File: config.mk
export PLATFORM = asap7
export DESIGN_NAME = serial_frame_transmitter
export DESIGN_NICKNAME = d
export VERILOG_FILES = /design/src/rtl/serial_tx_pkg.sv /design/src/rtl/serial_tx_shift_reg.sv /design/src/rtl/serial_frame_transmitter.sv
export SDC_FILE = /design/constraint.sdc
export NUM_CORES = 1
export LEC_CHECK = 0
export BUFFER_PORTS_ARGS = -buffer_cell BUFx4_ASAP7_75t_R
export CELL_PAD_IN_SITES_DETAIL_PLACEMENT = 2
export CELL_PAD_IN_SITES_GLOBAL_PLACEMENT = 2
export CORE_MARGIN = 1
export CORE_UTILIZATION = 34
export CORNER = TC
export DETAILED_ROUTE_END_ITERATION = 8
export MAX_ROUTING_LAYER = M5
export PLACE_DENSITY_LB_ADDON = 0.25
export SYNTH_ARGS = -nofsm -noshare
export SYNTH_HDL_FRONTEND = slang
export SYNTH_HIERARCHICAL = 1
export SYNTH_MINIMUM_KEEP_SIZE = 0
export SYNTH_SLANG_ARGS = --single-unit
File: constraint.sdc
# times in ps, capacitances in fF
create_clock -name Clk_In -period 250 [get_ports Clk_In]
set_clock_uncertainty 20 [all_clocks]
set_input_delay 25 -clock Clk_In [delete_from_list [all_inputs] [get_ports Clk_In]]
set_output_delay 25 -clock Clk_In [all_outputs]
set_load 1 [all_outputs]
File: src/rtl/serial_tx_pkg.sv
// serial_tx_pkg
// Shared types and constants for the serial frame transmitter:
//   - tx_state_t : frame sequencing states
//   - LINE_*     : serial line levels for idle, start and stop bits
//   - idx_width  : width of the data bit index for a given data width
package serial_tx_pkg;

    typedef enum logic [2:0] {
        IDLE,
        START,
        DATA,
        PARITY,
        STOP
    } tx_state_t;

    localparam logic LINE_IDLE  = 1'b1;
    localparam logic LINE_STOP  = 1'b1;
    localparam logic LINE_START = 1'b0;

    // Bit index must hold 0..data_width-1.
    function automatic int idx_width(input int data_width);
        return (data_width <= 2) ? 1 : $clog2(data_width);
    endfunction

endpackage

File: src/rtl/serial_tx_shift_reg.sv
// serial_tx_shift_reg
// Loadable right-shift register feeding the serial line LSB-first.
// Build option: SERIAL_TX_PARITY_EN adds a registered even-parity output
// computed from the loaded word (not from the shifting contents).
// Ports:
//   clk       : clock, registers update on its falling edge
//   rst       : asynchronous active-high reset
//   load      : capture load_data
//   shift     : shift right by one, zero fill at the top
//   load_data : word to capture
//   parity    : XOR of the captured word (only with SERIAL_TX_PARITY_EN)
//   bit0      : current LSB, the next data bit to send
module serial_tx_shift_reg
    import serial_tx_pkg::*;
#(
    parameter int DATA_WIDTH = 8
) (
    input  logic                  clk,
    input  logic                  rst,
    input  logic                  load,
    input  logic                  shift,
    input  logic [DATA_WIDTH-1:0] load_data,
`ifdef SERIAL_TX_PARITY_EN
    output logic                  parity,
`endif
    output logic                  bit0
);

    logic [DATA_WIDTH-1:0] sr;

    always_ff @(negedge clk or posedge rst) begin
        if (rst) begin
            sr <= '0;
        end else if (load) begin
            sr <= load_data;
        end else if (shift) begin
            sr <= {1'b0, sr[DATA_WIDTH-1:1]};
        end
    end

`ifdef SERIAL_TX_PARITY_EN
    // Latched at capture so it is unaffected by the shifting.
    always_ff @(negedge clk or posedge rst) begin
        if (rst) begin
            parity <= 1'b0;
        end else if (load) begin
            parity <= ^load_data;
        end
    end
`endif

    assign bit0 = sr[0];

endmodule

File: src/rtl/serial_frame_transmitter.sv
// serial_frame_transmitter
// Parallel-to-serial framed transmitter: start bit (0), DATA_WIDTH data bits
// LSB-first, optional even-parity bit, STOP_BITS stop bits (1). All outputs
// are registered and change on the falling edge of Clk_In.
// Build option: SERIAL_TX_PARITY_EN inserts the even-parity bit after the
// last data bit; without it DATA goes straight to STOP.
// Ports:
//   Clk_In           : clock, falling-edge active
//   Reset_In         : asynchronous active-high reset
//   Parallel_Data_In : word to transmit, sampled on handshake
//   Load_Valid_In    : producer offers a word
//   Load_Ready_Out   : high only in IDLE
//   Serial_Data_Out  : serial line, idle high
//   Frame_Active_Out : high start bit through last stop bit
//   Frame_Done_Out   : one-cycle pulse in the first IDLE cycle after a frame
//
// state  | meaning
// IDLE   | line high, ready for a word
// START  | start bit on the line
// DATA   | data bit bit_idx on the line
// PARITY | even-parity bit on the line
// STOP   | stop bit(s) on the line, stop_cnt counts down
module serial_frame_transmitter
    import serial_tx_pkg::*;
#(
    parameter int DATA_WIDTH = 8,
    parameter int STOP_BITS  = 1
) (
    input  logic                  Clk_In,
    input  logic                  Reset_In,
    input  logic [DATA_WIDTH-1:0] Parallel_Data_In,
    input  logic                  Load_Valid_In,
    output logic                  Load_Ready_Out,
    output logic                  Serial_Data_Out,
    output logic                  Frame_Active_Out,
    output logic                  Frame_Done_Out
);

    localparam int IDX_W = idx_width(DATA_WIDTH);
    localparam logic [IDX_W-1:0] LAST_IDX = IDX_W'(DATA_WIDTH - 1);
    localparam logic STOP_LOAD = 1'(STOP_BITS - 1);

    tx_state_t        state;
    logic [IDX_W-1:0] bit_idx;
    logic             stop_cnt;
    logic             sr_load;
    logic             sr_shift;
    logic             sr_bit0;
`ifdef SERIAL_TX_PARITY_EN
    logic             sr_parity;
`endif

    assign sr_load  = (state == IDLE) && Load_Valid_In;
    // Shift on the edge that puts the current LSB on the line, so bit0
    // already holds the following bit for the next edge.
    assign sr_shift = (state == START) || ((state == DATA) && (bit_idx != LAST_IDX));

    serial_tx_shift_reg #(
        .DATA_WIDTH (DATA_WIDTH)
    ) u_shift_reg (
        .clk       (Clk_In),
        .rst       (Reset_In),
        .load      (sr_load),
        .shift     (sr_shift),
        .load_data (Parallel_Data_In),
`ifdef SERIAL_TX_PARITY_EN
        .parity    (sr_parity),
`endif
        .bit0      (sr_bit0)
    );

    always_ff @(negedge Clk_In or posedge Reset_In) begin
        if (Reset_In) begin
            state            <= IDLE;
            bit_idx          <= '0;
            stop_cnt         <= 1'b0;
            Serial_Data_Out  <= LINE_IDLE;
            Load_Ready_Out   <= 1'b1;
            Frame_Active_Out <= 1'b0;
            Frame_Done_Out   <= 1'b0;
        end else begin
            Frame_Done_Out <= 1'b0;
            case (state)
                IDLE: begin
                    if (Load_Valid_In) begin
                        state            <= START;
                        Serial_Data_Out  <= LINE_START;
                        Load_Ready_Out   <= 1'b0;
                        Frame_Active_Out <= 1'b1;
                    end
                end
                START: begin
                    state           <= DATA;
                    bit_idx         <= '0;
                    Serial_Data_Out <= sr_bit0;
                end
                DATA: begin
                    if (bit_idx == LAST_IDX) begin
`ifdef SERIAL_TX_PARITY_EN
                        state           <= PARITY;
                        Serial_Data_Out <= sr_parity;
`else
                        state           <= STOP;
                        Serial_Data_Out <= LINE_STOP;
                        stop_cnt        <= STOP_LOAD;
`endif
                    end else begin
                        bit_idx         <= bit_idx + 1'b1;
                        Serial_Data_Out <= sr_bit0;
                    end
                end
                PARITY: begin
                    state           <= STOP;
                    Serial_Data_Out <= LINE_STOP;
                    stop_cnt        <= STOP_LOAD;
                end
                STOP: begin
                    if (stop_cnt == 1'b0) begin
                        state            <= IDLE;
                        Serial_Data_Out  <= LINE_IDLE;
                        Load_Ready_Out   <= 1'b1;
                        Frame_Active_Out <= 1'b0;
                        Frame_Done_Out   <= 1'b1;
                    end else begin
                        stop_cnt <= stop_cnt - 1'b1;
                    end
                end
                default: begin
                    state            <= IDLE;
                    Serial_Data_Out  <= LINE_IDLE;
                    Load_Ready_Out   <= 1'b1;
                    Frame_Active_Out <= 1'b0;
                end
            endcase
        end
    end

endmodule

==> metrics.md, run 1 <==
| Metric | Value |
|---|---|
| Status | `finished, violations left` |
| Failing checks | `negative setup slack` |
| Max Cap Viol | `0` |
| # fillers | `292` |
| Ant diodes | `0` |
| Combinational group share of total power | `57.8%` |
| Drt pass-1 iters | `3` |
| Wire per inst | `1.56 um` |
| Worst path arrival time | `281 ps` |
| Max rail drop VDD | `7.30 mV` |
| Unrepaired setup endpoints after global routing | `true` |
| Post-synthesis sequential area ratio | `47.4%` |
| GPL Wtd Cong | `0.480` |
| Final setup fails | `12` |
| Die area | `72.3 sq um` |
| Clock transition at path regs | `14 ps` |
| Commonest cells after routing, fill and taps aside | `INVx1, BUFx3, DFFASRHQNx1, TIEHIx1, BUFx4` |
| Chip width | `8.51 um` |
| Worst path max stage delay | `61 ps` |
| Hold Vio Cnt, Final | `0` |
| Clock sink total | `18` |
| Initial Util | `36.1%` |
| Leakage | `14.5 nW` |
| Cell Area, Synth | `14.4 sq um` |
| Largest net degree at the start of global routing | `14` |
| Clock H-tree levels | `1` |
| Crit start category | `flip-flop` |
| ANT nets after route | `0` |
| Clock latency on the worst-skew pair | `62 ps` |
| Grt ovf | `0` |
| Critical path capture point type | `primary output` |
| Required @ worst endpoint | `205 ps` |
| Routed vias | `1193` |
| Clock share of power | `12.8%` |
| Final worst setup slack | `-75.6 ps` |
| Most common cell after layout, fill and taps aside | `INVx1` |
| Clk buf depth | `2` |
| Critical path's top delay family | `flip-flops` |
| First-pass GRT wire length | `546 um` |
| TritonCTS clock tree | `built` |
| #FFs+latches synth | `18` |
| Util after Layout | `51.3%` |
| Worst-Margin Slew | `71.6 ps` |
| Max FO, Critical Path | `2` |
| Cells after Synth | `102` |
| Sequential cell area | `6.82 sq um` |
| Share of cells above drive strength 1 | `38.2%` |
| GRT Overall Usage | `8.32%` |
| Fin cells | `216` |
| Worst hold path class | `flip-flop to flip-flop` |
| Worst path slowest cell | `DFFASRHQNx1` |
| Area Growth Syn to Fin | `42.3%` |
| Layout net count | `183` |
| DRC | `0` |
| Hold-fix buffers, CTS | `0` |
| Vias in the first global route | `1193` |
| Distinct cells, synth | `29` |
| Clock root buffer | `BUFx2` |
| Seq pwr share | `29.5%` |
| Net Sw Power | `0.000235 W` |
| Placed Cells | `191` |
| Power per cell area | `29100 nW/um^2` |
| Total negative slack | `-422 ps` |
| Routed WL | `337 um` |
| Die height | `8.51 um` |
| Core Footprint | `39.9 sq um` |
| Switching Fraction | `39.4%` |
| Mean Syn Cell Area | `0.141 sq um` |
| Setup CP Type | `flip-flop to primary output` |
| CP bufs+invs | `2` |
| Routed vias/inst | `5.52` |
| Crit-path cells | `INVx1, BUFx4f` |
| Multi-input gate area | `5.89 sq um` |
| Max Slew Vio Count | `0` |
| Int Pwr | `0.000361 W` |
| # port buffers | `14` |
| I/O pin cnt | `15` |
| Num rows | `23` |
| Hpwl dp | `233 um` |
| DR iter-0 viols | `18` |
| Yosys warns | `33` |
| Slew margin rel. | `77.6%` |
| Num CTS Buffers | `3` |
==> state kept, by name (all words and copies together), names as in the netlist <==
signal            flops
Frame_Active_Out      1
u_shift_reg/sr        8
bit_idx               3
Load_Ready_Out        1
Frame_Done_Out        1
state                 3
Serial_Data_Out       1
==> final cells by class <==
type / count / area share [%]
Inverter: 18 / 4.20
Multi-Input combinational cell: 57 / 28.8
Tap cell: 46 / 6.55
Sequential cell: 18 / 33.3
Clock buffer: 3 / 1.07
Tie cell: 18 / 3.85
Clock inverter: 18 / 3.85
Timing Repair Buffer: 38 / 18.4
==> final timing paths <==
check,start,end,slack [ps],depth (start not counted)
max,Load_Ready_Out,Load_Ready_Out,-76,2
min,u_shift_reg/sr[0],Serial_Data_Out,49,3
max reg2reg,bit_idx[1],u_shift_reg/sr[2],-20,6
min reg2reg,u_shift_reg/sr[0],Serial_Data_Out,49,3
max in group asynchronous,Reset_In,Load_Ready_Out,84,3
min in group asynchronous,Reset_In,u_shift_reg/sr[1],90,2
==> worst register-to-register path, delay by kind of cell, from the launching register on <==
family | cells | stage delay [ps]
compound gates | 3 | 85
simple gates | 3 | 79
flops | 1 | 64
==> layer usage <==
layer | track usage (%) | up-vias | wire length (um)
M6 | - | 0 | 0
M5 | 3.44 | 0 | 16
M4 | 3.10 | 22 | 31
M2 | 12.4 | 656 | 120
M7 | - | - | 0
M3 | 12.5 | 55 | 169
M1 | - | 460 | -
==> power by group through the flow <==
stage | Combinational [W] | Sequential, W | Clock (W)
detailed placement | 0.000316 | 0.000176 | 0.0000182
global placement | 0.000311 | 0.000175 | 0.0000182
finish | 0.000344 | 0.000175 | 0.0000760
global route | 0.000361 | 0.000179 | 0.0000862
CTS | 0.000335 | 0.000175 | 0.0000788
floorplan | 0.000261 | 0.000177 | 0.0000182
==> synthesized netlist by cell type <==
| library cell | number | area [sq um] |
|---|---|---|
| AND2x2 | 1 | 0.0875 |
| AND3x1 | 2 | 0.175 |
| AND4x1 | 2 | 0.204 |
| AND4x2 | 1 | 0.117 |
| AND5x1 | 1 | 0.117 |
| AO21x1 | 7 | 0.612 |
| AO21x2 | 2 | 0.204 |
| AOI211x1 | 1 | 0.175 |
| AOI21x1 | 4 | 0.467 |
| AOI22x1 | 1 | 0.146 |
| BUFx12f | 1 | 0.262 |
| BUFx2 | 2 | 0.146 |
| BUFx3 | 1 | 0.0875 |
| BUFx6f | 2 | 0.292 |
| DFFASRHQNx1 | 18 | 6.82 |
| INVx1 | 18 | 0.787 |
| INVx2 | 1 | 0.0583 |
| INVx3 | 1 | 0.0729 |
| NAND2x1 | 8 | 0.700 |
| NAND2x2 | 1 | 0.146 |
| NOR2x1 | 3 | 0.262 |
| OA211x2 | 8 | 0.933 |
| OA21x2 | 5 | 0.510 |
| OAI21x1 | 2 | 0.233 |
| OR2x2 | 1 | 0.0875 |
| OR3x1 | 2 | 0.175 |
| OR4x1 | 3 | 0.306 |
| OR5x1 | 1 | 0.117 |
| TIEHIx1 | 2 | 0.0875 |
==> metrics by stage <==
stage	power, W	setup WS (ps)	hold WS (ps)	instance area (sq um)
detailed placement	0.000511	-66.7	52.4	18.8
global route	0.000626	-86.3	52.1	20.5
global placement	0.000504	-65.7	51.1	18.8
CTS	0.000589	-77.1	49.8	20.2
floorplan	0.000456	-53.9	35.2	15.1
finish	0.000596	-75.6	48.7	20.5
==> logic make-up after synthesis <==
logic type	synth area share (%)
compound gates	22.8
buf+inv	11.9
other cells	0.608
simple gates	17.3
flops	47.4
==> repair_timing <==
action | CTS | global route
pin swaps | 5 | 0
endpoints found under the setup margin | 13 | 13
gates cloned | 1 | 0
gates resized for setup | 5 | 4
setup buffers | 3 | 2
Note: power is estimated with default switching activity, not from simulation.
==> run 2: changes to the inputs <==
CORE_ASPECT_RATIO = 0.8   (was not set)
==> metrics.md, run 2 (synthesized netlist as in run 1, its figures left out) <==
| Metric | Value |
|---|---|
| Max FO, Critical Path | `2 (unchanged)` |
| Max rail drop VDD | `6.43 mV (was 7.30 mV)` |
| First-pass GRT wire length | `599 um (was 546 um)` |
| Vias in the first global route | `1312 (was 1193)` |
| Num CTS Buffers | `3 (unchanged)` |
| Initial Util | `35.1% (was 36.1%)` |
| Status | `finished, violations left (unchanged)` |
| Clock latency on the worst-skew pair | `63 ps (was 62 ps)` |
| Clock H-tree levels | `1 (unchanged)` |
| Grt ovf | `0 (unchanged)` |
| TritonCTS clock tree | `built (unchanged)` |
| Clock root buffer | `BUFx2 (unchanged)` |
| Required @ worst endpoint | `205 ps (about the same)` |
| Routed vias/inst | `5.42 (was 5.52)` |
| Max Slew Vio Count | `0 (unchanged)` |
| Unrepaired setup endpoints after global routing | `true (unchanged)` |
| Hold WS | `49.5 ps (was 48.7 ps)` |
| DR iter-0 viols | `45 (was 18)` |
| Die area | `72.5 sq um (was 72.3 sq um)` |
| Largest register by flop count | `u_shift_reg/sr (unchanged)` |
| Pwr Total | `0.000645 W (was 0.000596 W)` |
| GPL Wtd Cong | `0.550 (was 0.480)` |
| Setup CP Type | `flip-flop to primary output (unchanged)` |
| Worst hold path class | `flip-flop to flip-flop (unchanged)` |
| Max Cap Viol | `0 (unchanged)` |
| Worst-Margin Slew | `70.9 ps (was 71.6 ps)` |
| ANT nets after route | `0 (unchanged)` |
| Die height | `7.82 um (was 8.51 um)` |
| Final worst setup slack | `-78.3 ps (was -75.6 ps)` |
| Layout net count | `192 (was 183)` |
| Slew margin rel. | `77.8% (was 77.6%)` |
| Area Growth Syn to Fin | `48.8% (was 42.3%)` |
| Worst path arrival time | `283 ps (was 281 ps)` |
| Max FFs per register | `8 (unchanged)` |
| Hold-fix buffers, CTS | `0 (unchanged)` |
| Share of cells above drive strength 1 | `41.1% (was 38.2%)` |
| Hpwl dp | `257 um (was 233 um)` |
| Routed vias | `1204 (was 1193)` |
| Setup slack, reg-to-reg | `-20 ps (about the same)` |
| Most common cell after layout, fill and taps aside | `INVx1 (unchanged)` |
| Largest regs | `u_shift_reg/sr x8, bit_idx x3, state x3 (unchanged)` |
| Crit start category | `flip-flop (unchanged)` |
| Power per cell area | `30100 nW/um^2 (was 29100 nW/um^2)` |
| Hold Vio Cnt, Final | `0 (unchanged)` |
| Clock transition at path regs | `15 ps (was 14 ps)` |
| Commonest cells after routing, fill and taps aside | `INVx1, BUFx3, DFFASRHQNx1, TIEHIx1, BUFx4 (unchanged)` |
| Clock sink total | `18 (unchanged)` |
| Chip width | `9.27 um (was 8.51 um)` |
| Final setup fails | `13 (was 12)` |
| Failing checks | `negative setup slack (unchanged)` |
| I/O pin cnt | `15 (unchanged)` |
| Final Instance Area | `21.4 sq um (was 20.5 sq um)` |
| Drt pass-1 iters | `2 (was 3)` |
| Ant diodes | `0 (unchanged)` |
| GRT Overall Usage | `8.77% (was 8.32%)` |
| Cell Area, Placed | `19.0 sq um (was 18.8 sq um)` |
| Largest net degree at the start of global routing | `14 (unchanged)` |
| Routed WL | `371 um (was 337 um)` |
| Clk buf depth | `2 (unchanged)` |
| # port buffers | `14 (unchanged)` |
| DRC | `0 (unchanged)` |
| Critical path capture point type | `primary output (unchanged)` |
| Core Footprint | `41.0 sq um (was 39.9 sq um)` |
| Num rows | `21 (was 23)` |
| Util after Layout | `52.2% (was 51.3%)` |
| Leakage | `16.1 nW (was 14.5 nW)` |
| Wire per inst | `1.67 um (was 1.56 um)` |
[run 2: repair_timing]
action,4_1_cts,5_1_grt
endpoints found under the setup margin,13,13
setup buffers,6,5
gates cloned,1,0
gates resized for setup,8,1
pin swaps,9,9
[run 2: final timing paths]
kind | startpoint | end | cells past startpoint
worst max-delay path | Serial_Data_Out | Serial_Data_Out | 2
worst min-delay path | u_shift_reg/sr[0] | Serial_Data_Out | 3
worst max register to register | bit_idx[0] | u_shift_reg/sr[6] | 6
worst min register to register | u_shift_reg/sr[0] | Serial_Data_Out | 3
max in group asynchronous | Reset_In | state[1] | 3
min in group asynchronous | Reset_In | Frame_Done_Out | 2
[run 2: cell type report]
class | instances | area [sq um]
inverter | 18 | 0.846
tap | 42 | 1.22
tie | 18 | 0.787
clock inverter | 18 | 0.787
fill | 284 | 19.6
clock buffer | 4 | 0.423
multi-input combinational | 57 | 5.95
sequential | 18 | 6.82
timing repair buffer | 47 | 4.58
[run 2: power by group]
part           leakage (nW)  internal, W   total, W  switching [W]
Clock                 0.972    0.0000413  0.0000949      0.0000535
Sequential             3.11     0.000145   0.000175      0.0000304
Combinational          12.0     0.000211   0.000375       0.000164
[run 2: worst max-delay path, cell delays in order (launching register included)]
cell and delay, ps:
DFFASRHQNx1 61, INVx1 16, BUFx4f 19
[run 2: metal layers]
layer / global-route usage (%) / vias up / wire length (um)
M5: 2.71 / 0 / 12
M3: 13.8 / 50 / 188
M4: 2.90 / 22 / 20
M1: - / 479 / -
M2: 13.5 / 653 / 149
M6: - / 0 / 0
M7: - / - / 0
[run 2: metrics by stage]
step	worst slack (ps)	TNS, ps	std cells
finish	-78.3	-440	222
global route	-87.0	-538	222
CTS	-79.3	-410	217
global placement	-66.0	-679	190
floorplan	-53.9	-405	118
detailed placement	-67.3	-697	190
==> run 3: changes to the inputs <==
ABC_CLOCK_PERIOD_IN_PS = 280   (was not set)
SYNTH_HIERARCHICAL = not set   (was 1)
SYNTH_MINIMUM_KEEP_SIZE = not set   (was 0)
clock period = 280 ps   (was 250 ps; I/O delays follow)
==> metrics.md, run 3 <==
| Metric | Value |
|---|---|
| Max Cap Viol | `0 (unchanged)` |
| Final setup fails | `5 (was 13)` |
| Worst-Margin Slew | `64.2 ps (was 70.9 ps)` |
| Cell Area, Placed | `17.3 sq um (was 19.0 sq um)` |
| Max FFs per register | `8 (unchanged)` |
| Primary FF master, synth | `DFFASRHQNx1 (unchanged)` |
| Status | `finished, violations left (unchanged)` |
| Wire per inst | `1.43 um (was 1.67 um)` |
| Largest cells by area after synthesis | `DFFASRHQNx1, OA222x2, INVx1 (was DFFASRHQNx1, OA211x2, INVx1)` |
| Largest regs | `u_shift_reg.sr x8, bit_idx x3, state x3 (was u_shift_reg/sr x8, bit_idx x3, state x3)` |
| Routed vias/inst | `5.41 (was 5.42)` |
| First-pass GRT wire length | `473 um (was 599 um)` |
| Clock H-tree levels | `1 (unchanged)` |
| Mean Syn Cell Area | `0.157 sq um (was 0.141 sq um)` |
| Power per cell area | `26400 nW/um^2 (was 30100 nW/um^2)` |
| Largest register by flop count | `u_shift_reg.sr (was u_shift_reg/sr)` |
| Drt pass-1 iters | `2 (unchanged)` |
| Largest area contributor in the netlist | `DFFASRHQNx1 (unchanged)` |
| Num rows | `20 (was 21)` |
| Routed WL | `268 um (was 371 um)` |
| Layout net count | `160 (was 192)` |
| DR iter-0 viols | `20 (was 45)` |
| Vias in the first global route | `1075 (was 1312)` |
| M2 usage | `12.1% (was 13.5%)` |
| Slew margin rel. | `79.9% (was 77.8%)` |
| Cell Area, Synth | `13.3 sq um (was 14.4 sq um)` |
| Yosys warns | `1 (was 33)` |
| Commonest cells after routing, fill and taps aside | `INVx1, DFFASRHQNx1, TIEHIx1 (was INVx1, BUFx3, DFFASRHQNx1, TIEHIx1, BUFx4)` |
| Clock latency on the worst-skew pair | `62 ps (was 63 ps)` |
| Required @ worst endpoint | `232 ps (was 205 ps)` |
| Chip width | `9.00 um (was 9.27 um)` |
| Worst hold path class | `flip-flop to flip-flop (unchanged)` |
| Ant diodes | `0 (unchanged)` |
| Asr flop ratio synth | `100% (unchanged)` |
| Crit-path cells | `INVx1, BUFx4f (unchanged)` |
| Largest net degree at the start of global routing | `11 (was 14)` |
| Max rail drop VDD | `4.92 mV (was 6.43 mV)` |
| Share of cells above drive strength 1 | `37.2% (was 41.1%)` |
| Global route hottest layer | `M2 (was M3)` |
| Worst path slowest cell | `DFFASRHQNx1 (unchanged)` |
| Unrepaired setup endpoints after global routing | `true (unchanged)` |
| Crit start category | `flip-flop (unchanged)` |
| TritonCTS clock tree | `built (unchanged)` |
| Grt ovf | `0 (unchanged)` |
| Leakage | `13.0 nW (was 16.1 nW)` |
| Initial Util | `35.5% (was 35.1%)` |
| GRT M3 Usage | `10.0% (was 13.8%)` |
| CP bufs+invs | `2 (unchanged)` |
| Setup slack, reg-to-reg | `11 ps (was -20 ps)` |
| Final Instance Area | `19.0 sq um (was 21.4 sq um)` |
| Final worst setup slack | `-62.9 ps (was -78.3 ps)` |
| Die area | `68.4 sq um (was 72.5 sq um)` |
| Max FO, Critical Path | `2 (unchanged)` |
| Max Slew Vio Count | `0 (unchanged)` |
| GRT Overall Usage | `7.19% (was 8.77%)` |
| DRC | `0 (unchanged)` |
| Routed vias | `1018 (was 1204)` |
| Critical path's top delay family | `flip-flops (unchanged)` |
| Most common cell after layout, fill and taps aside | `INVx1 (unchanged)` |
| Post-synthesis sequential area ratio | `51.1% (was 47.4%)` |
| GPL Wtd Cong | `0.504 (was 0.550)` |
| #FFs+latches synth | `18 (unchanged)` |
| Synth top area share | `51.1% (was 47.4%)` |
| Cells after Synth | `85 (was 102)` |
| Top post-synthesis cells by count | `DFFASRHQNx1, INVx1, AO21x1, OA222x2 (was DFFASRHQNx1, INVx1, NAND2x1, OA211x2, AO21x1)` |
| Clock sink total | `18 (unchanged)` |
| # port buffers | `14 (unchanged)` |
| Worst path max stage delay | `60 ps (was 61 ps)` |
| ANT nets after route | `0 (unchanged)` |
| Distinct cells, synth | `24 (was 29)` |
| Core Footprint | `37.6 sq um (was 41.0 sq um)` |
| Failing checks | `negative setup slack (unchanged)` |
| Critical path capture point type | `primary output (unchanged)` |
| Clock root buffer | `BUFx2 (unchanged)` |
| Num CTS Buffers | `3 (unchanged)` |
| Hold Vio Cnt, Final | `0 (unchanged)` |
| Setup CP Type | `flip-flop to primary output (unchanged)` |
| I/O pin cnt | `15 (unchanged)` |
| Clock transition at path regs | `14 ps (was 15 ps)` |
| Die height | `7.60 um (was 7.82 um)` |
| Worst path arrival time | `295 ps (was 283 ps)` |
| M4 GRT Util | `2.78% (was 2.90%)` |
| Clk buf depth | `2 (unchanged)` |
| Area Growth Syn to Fin | `42.2% (was 48.8%)` |
| Util after Layout | `50.4% (was 52.2%)` |
| Hpwl dp | `210 um (was 257 um)` |
## run 3: cell types whose count changed after synthesis, sizes merged, moves of 3 or more
cell   previous run  this run
AO21              9         6
OA222             0         6
OR3               2         5
OA211             8         2
NAND2             9         5
AOI21             4         1
## run 3: repair_timing
| action | in CTS | in global routing |
|---|---|---|
| setup buffers | 3 | 0 |
| endpoints found under the setup margin | 5 | 5 |
| hold buffers | 0 | 0 |
| resized for setup | 7 | 2 |
| pin swaps | 2 | 1 |
## run 3: report_power, final
| group | leakage [nW] | switching (W) | internal (W) |
|---|---|---|---|
| Sequential | 3.16 | 0.0000275 | 0.000131 |
| Combinational | 8.82 | 0.000119 | 0.000141 |
| Clock | 0.972 | 0.0000454 | 0.0000369 |
## run 3: worst paths after layout
path,from,to,depth (start not counted)
min in group asynchronous,Reset_In,Load_Ready_Out,2
worst max-delay path,Serial_Data_Out,Serial_Data_Out,2
worst min-delay path,u_shift_reg.sr[2],u_shift_reg.sr[1],1
worst min register to register,u_shift_reg.sr[2],u_shift_reg.sr[1],1
max in group asynchronous,Reset_In,Frame_Active_Out,3
worst max register to register,state[0],u_shift_reg.sr[0],5
## run 3: cell families (layout without fill, tap and decap cells)
family	after synthesis	in the layout	share of synthesized area (%)
compound gates	23	23	21.5
other cells	1	18	0.328
flops	18	18	51.1
xor+xnor	1	1	1.20
buf+inv	25	71	12.3
simple gates	17	17	13.4
## run 3: metal layers
metal,up-vias,routed length (um),part of all wire (%)
M1,393,-,-
M2,554,113,42
M3,54,121,45
M4,17,24,9.0
M5,0,8,3.0
M6,0,0,0
M7,-,0,0
## run 3: cell type report
type	count	area [sq um]
fill	268	18.6
sequential	18	6.82
clock buffer	4	0.423
clock inverter	18	0.787
multi-input combinational	41	4.83
tie	18	0.787
inverter	19	1.02
timing repair buffer	30	3.13
tap	40	1.17
## run 3: metrics by stage
step | power, W | setup WS [ps] | setup TNS [ps] | hold WS (ps) | cells
6_report | 0.000501 | -62.9 | -240 | 37.4 | 188
2_1_floorplan | 0.000380 | -47.7 | -101 | 36.0 | 102
3_5_place_dp | 0.000427 | -80.5 | -626 | 40.1 | 164
3_3_place_gp | 0.000421 | -79.3 | -620 | 38.9 | 164
5_1_grt | 0.000529 | -72.3 | -280 | 38.4 | 188
4_1_cts | 0.000504 | -63.9 | -249 | 38.5 | 188
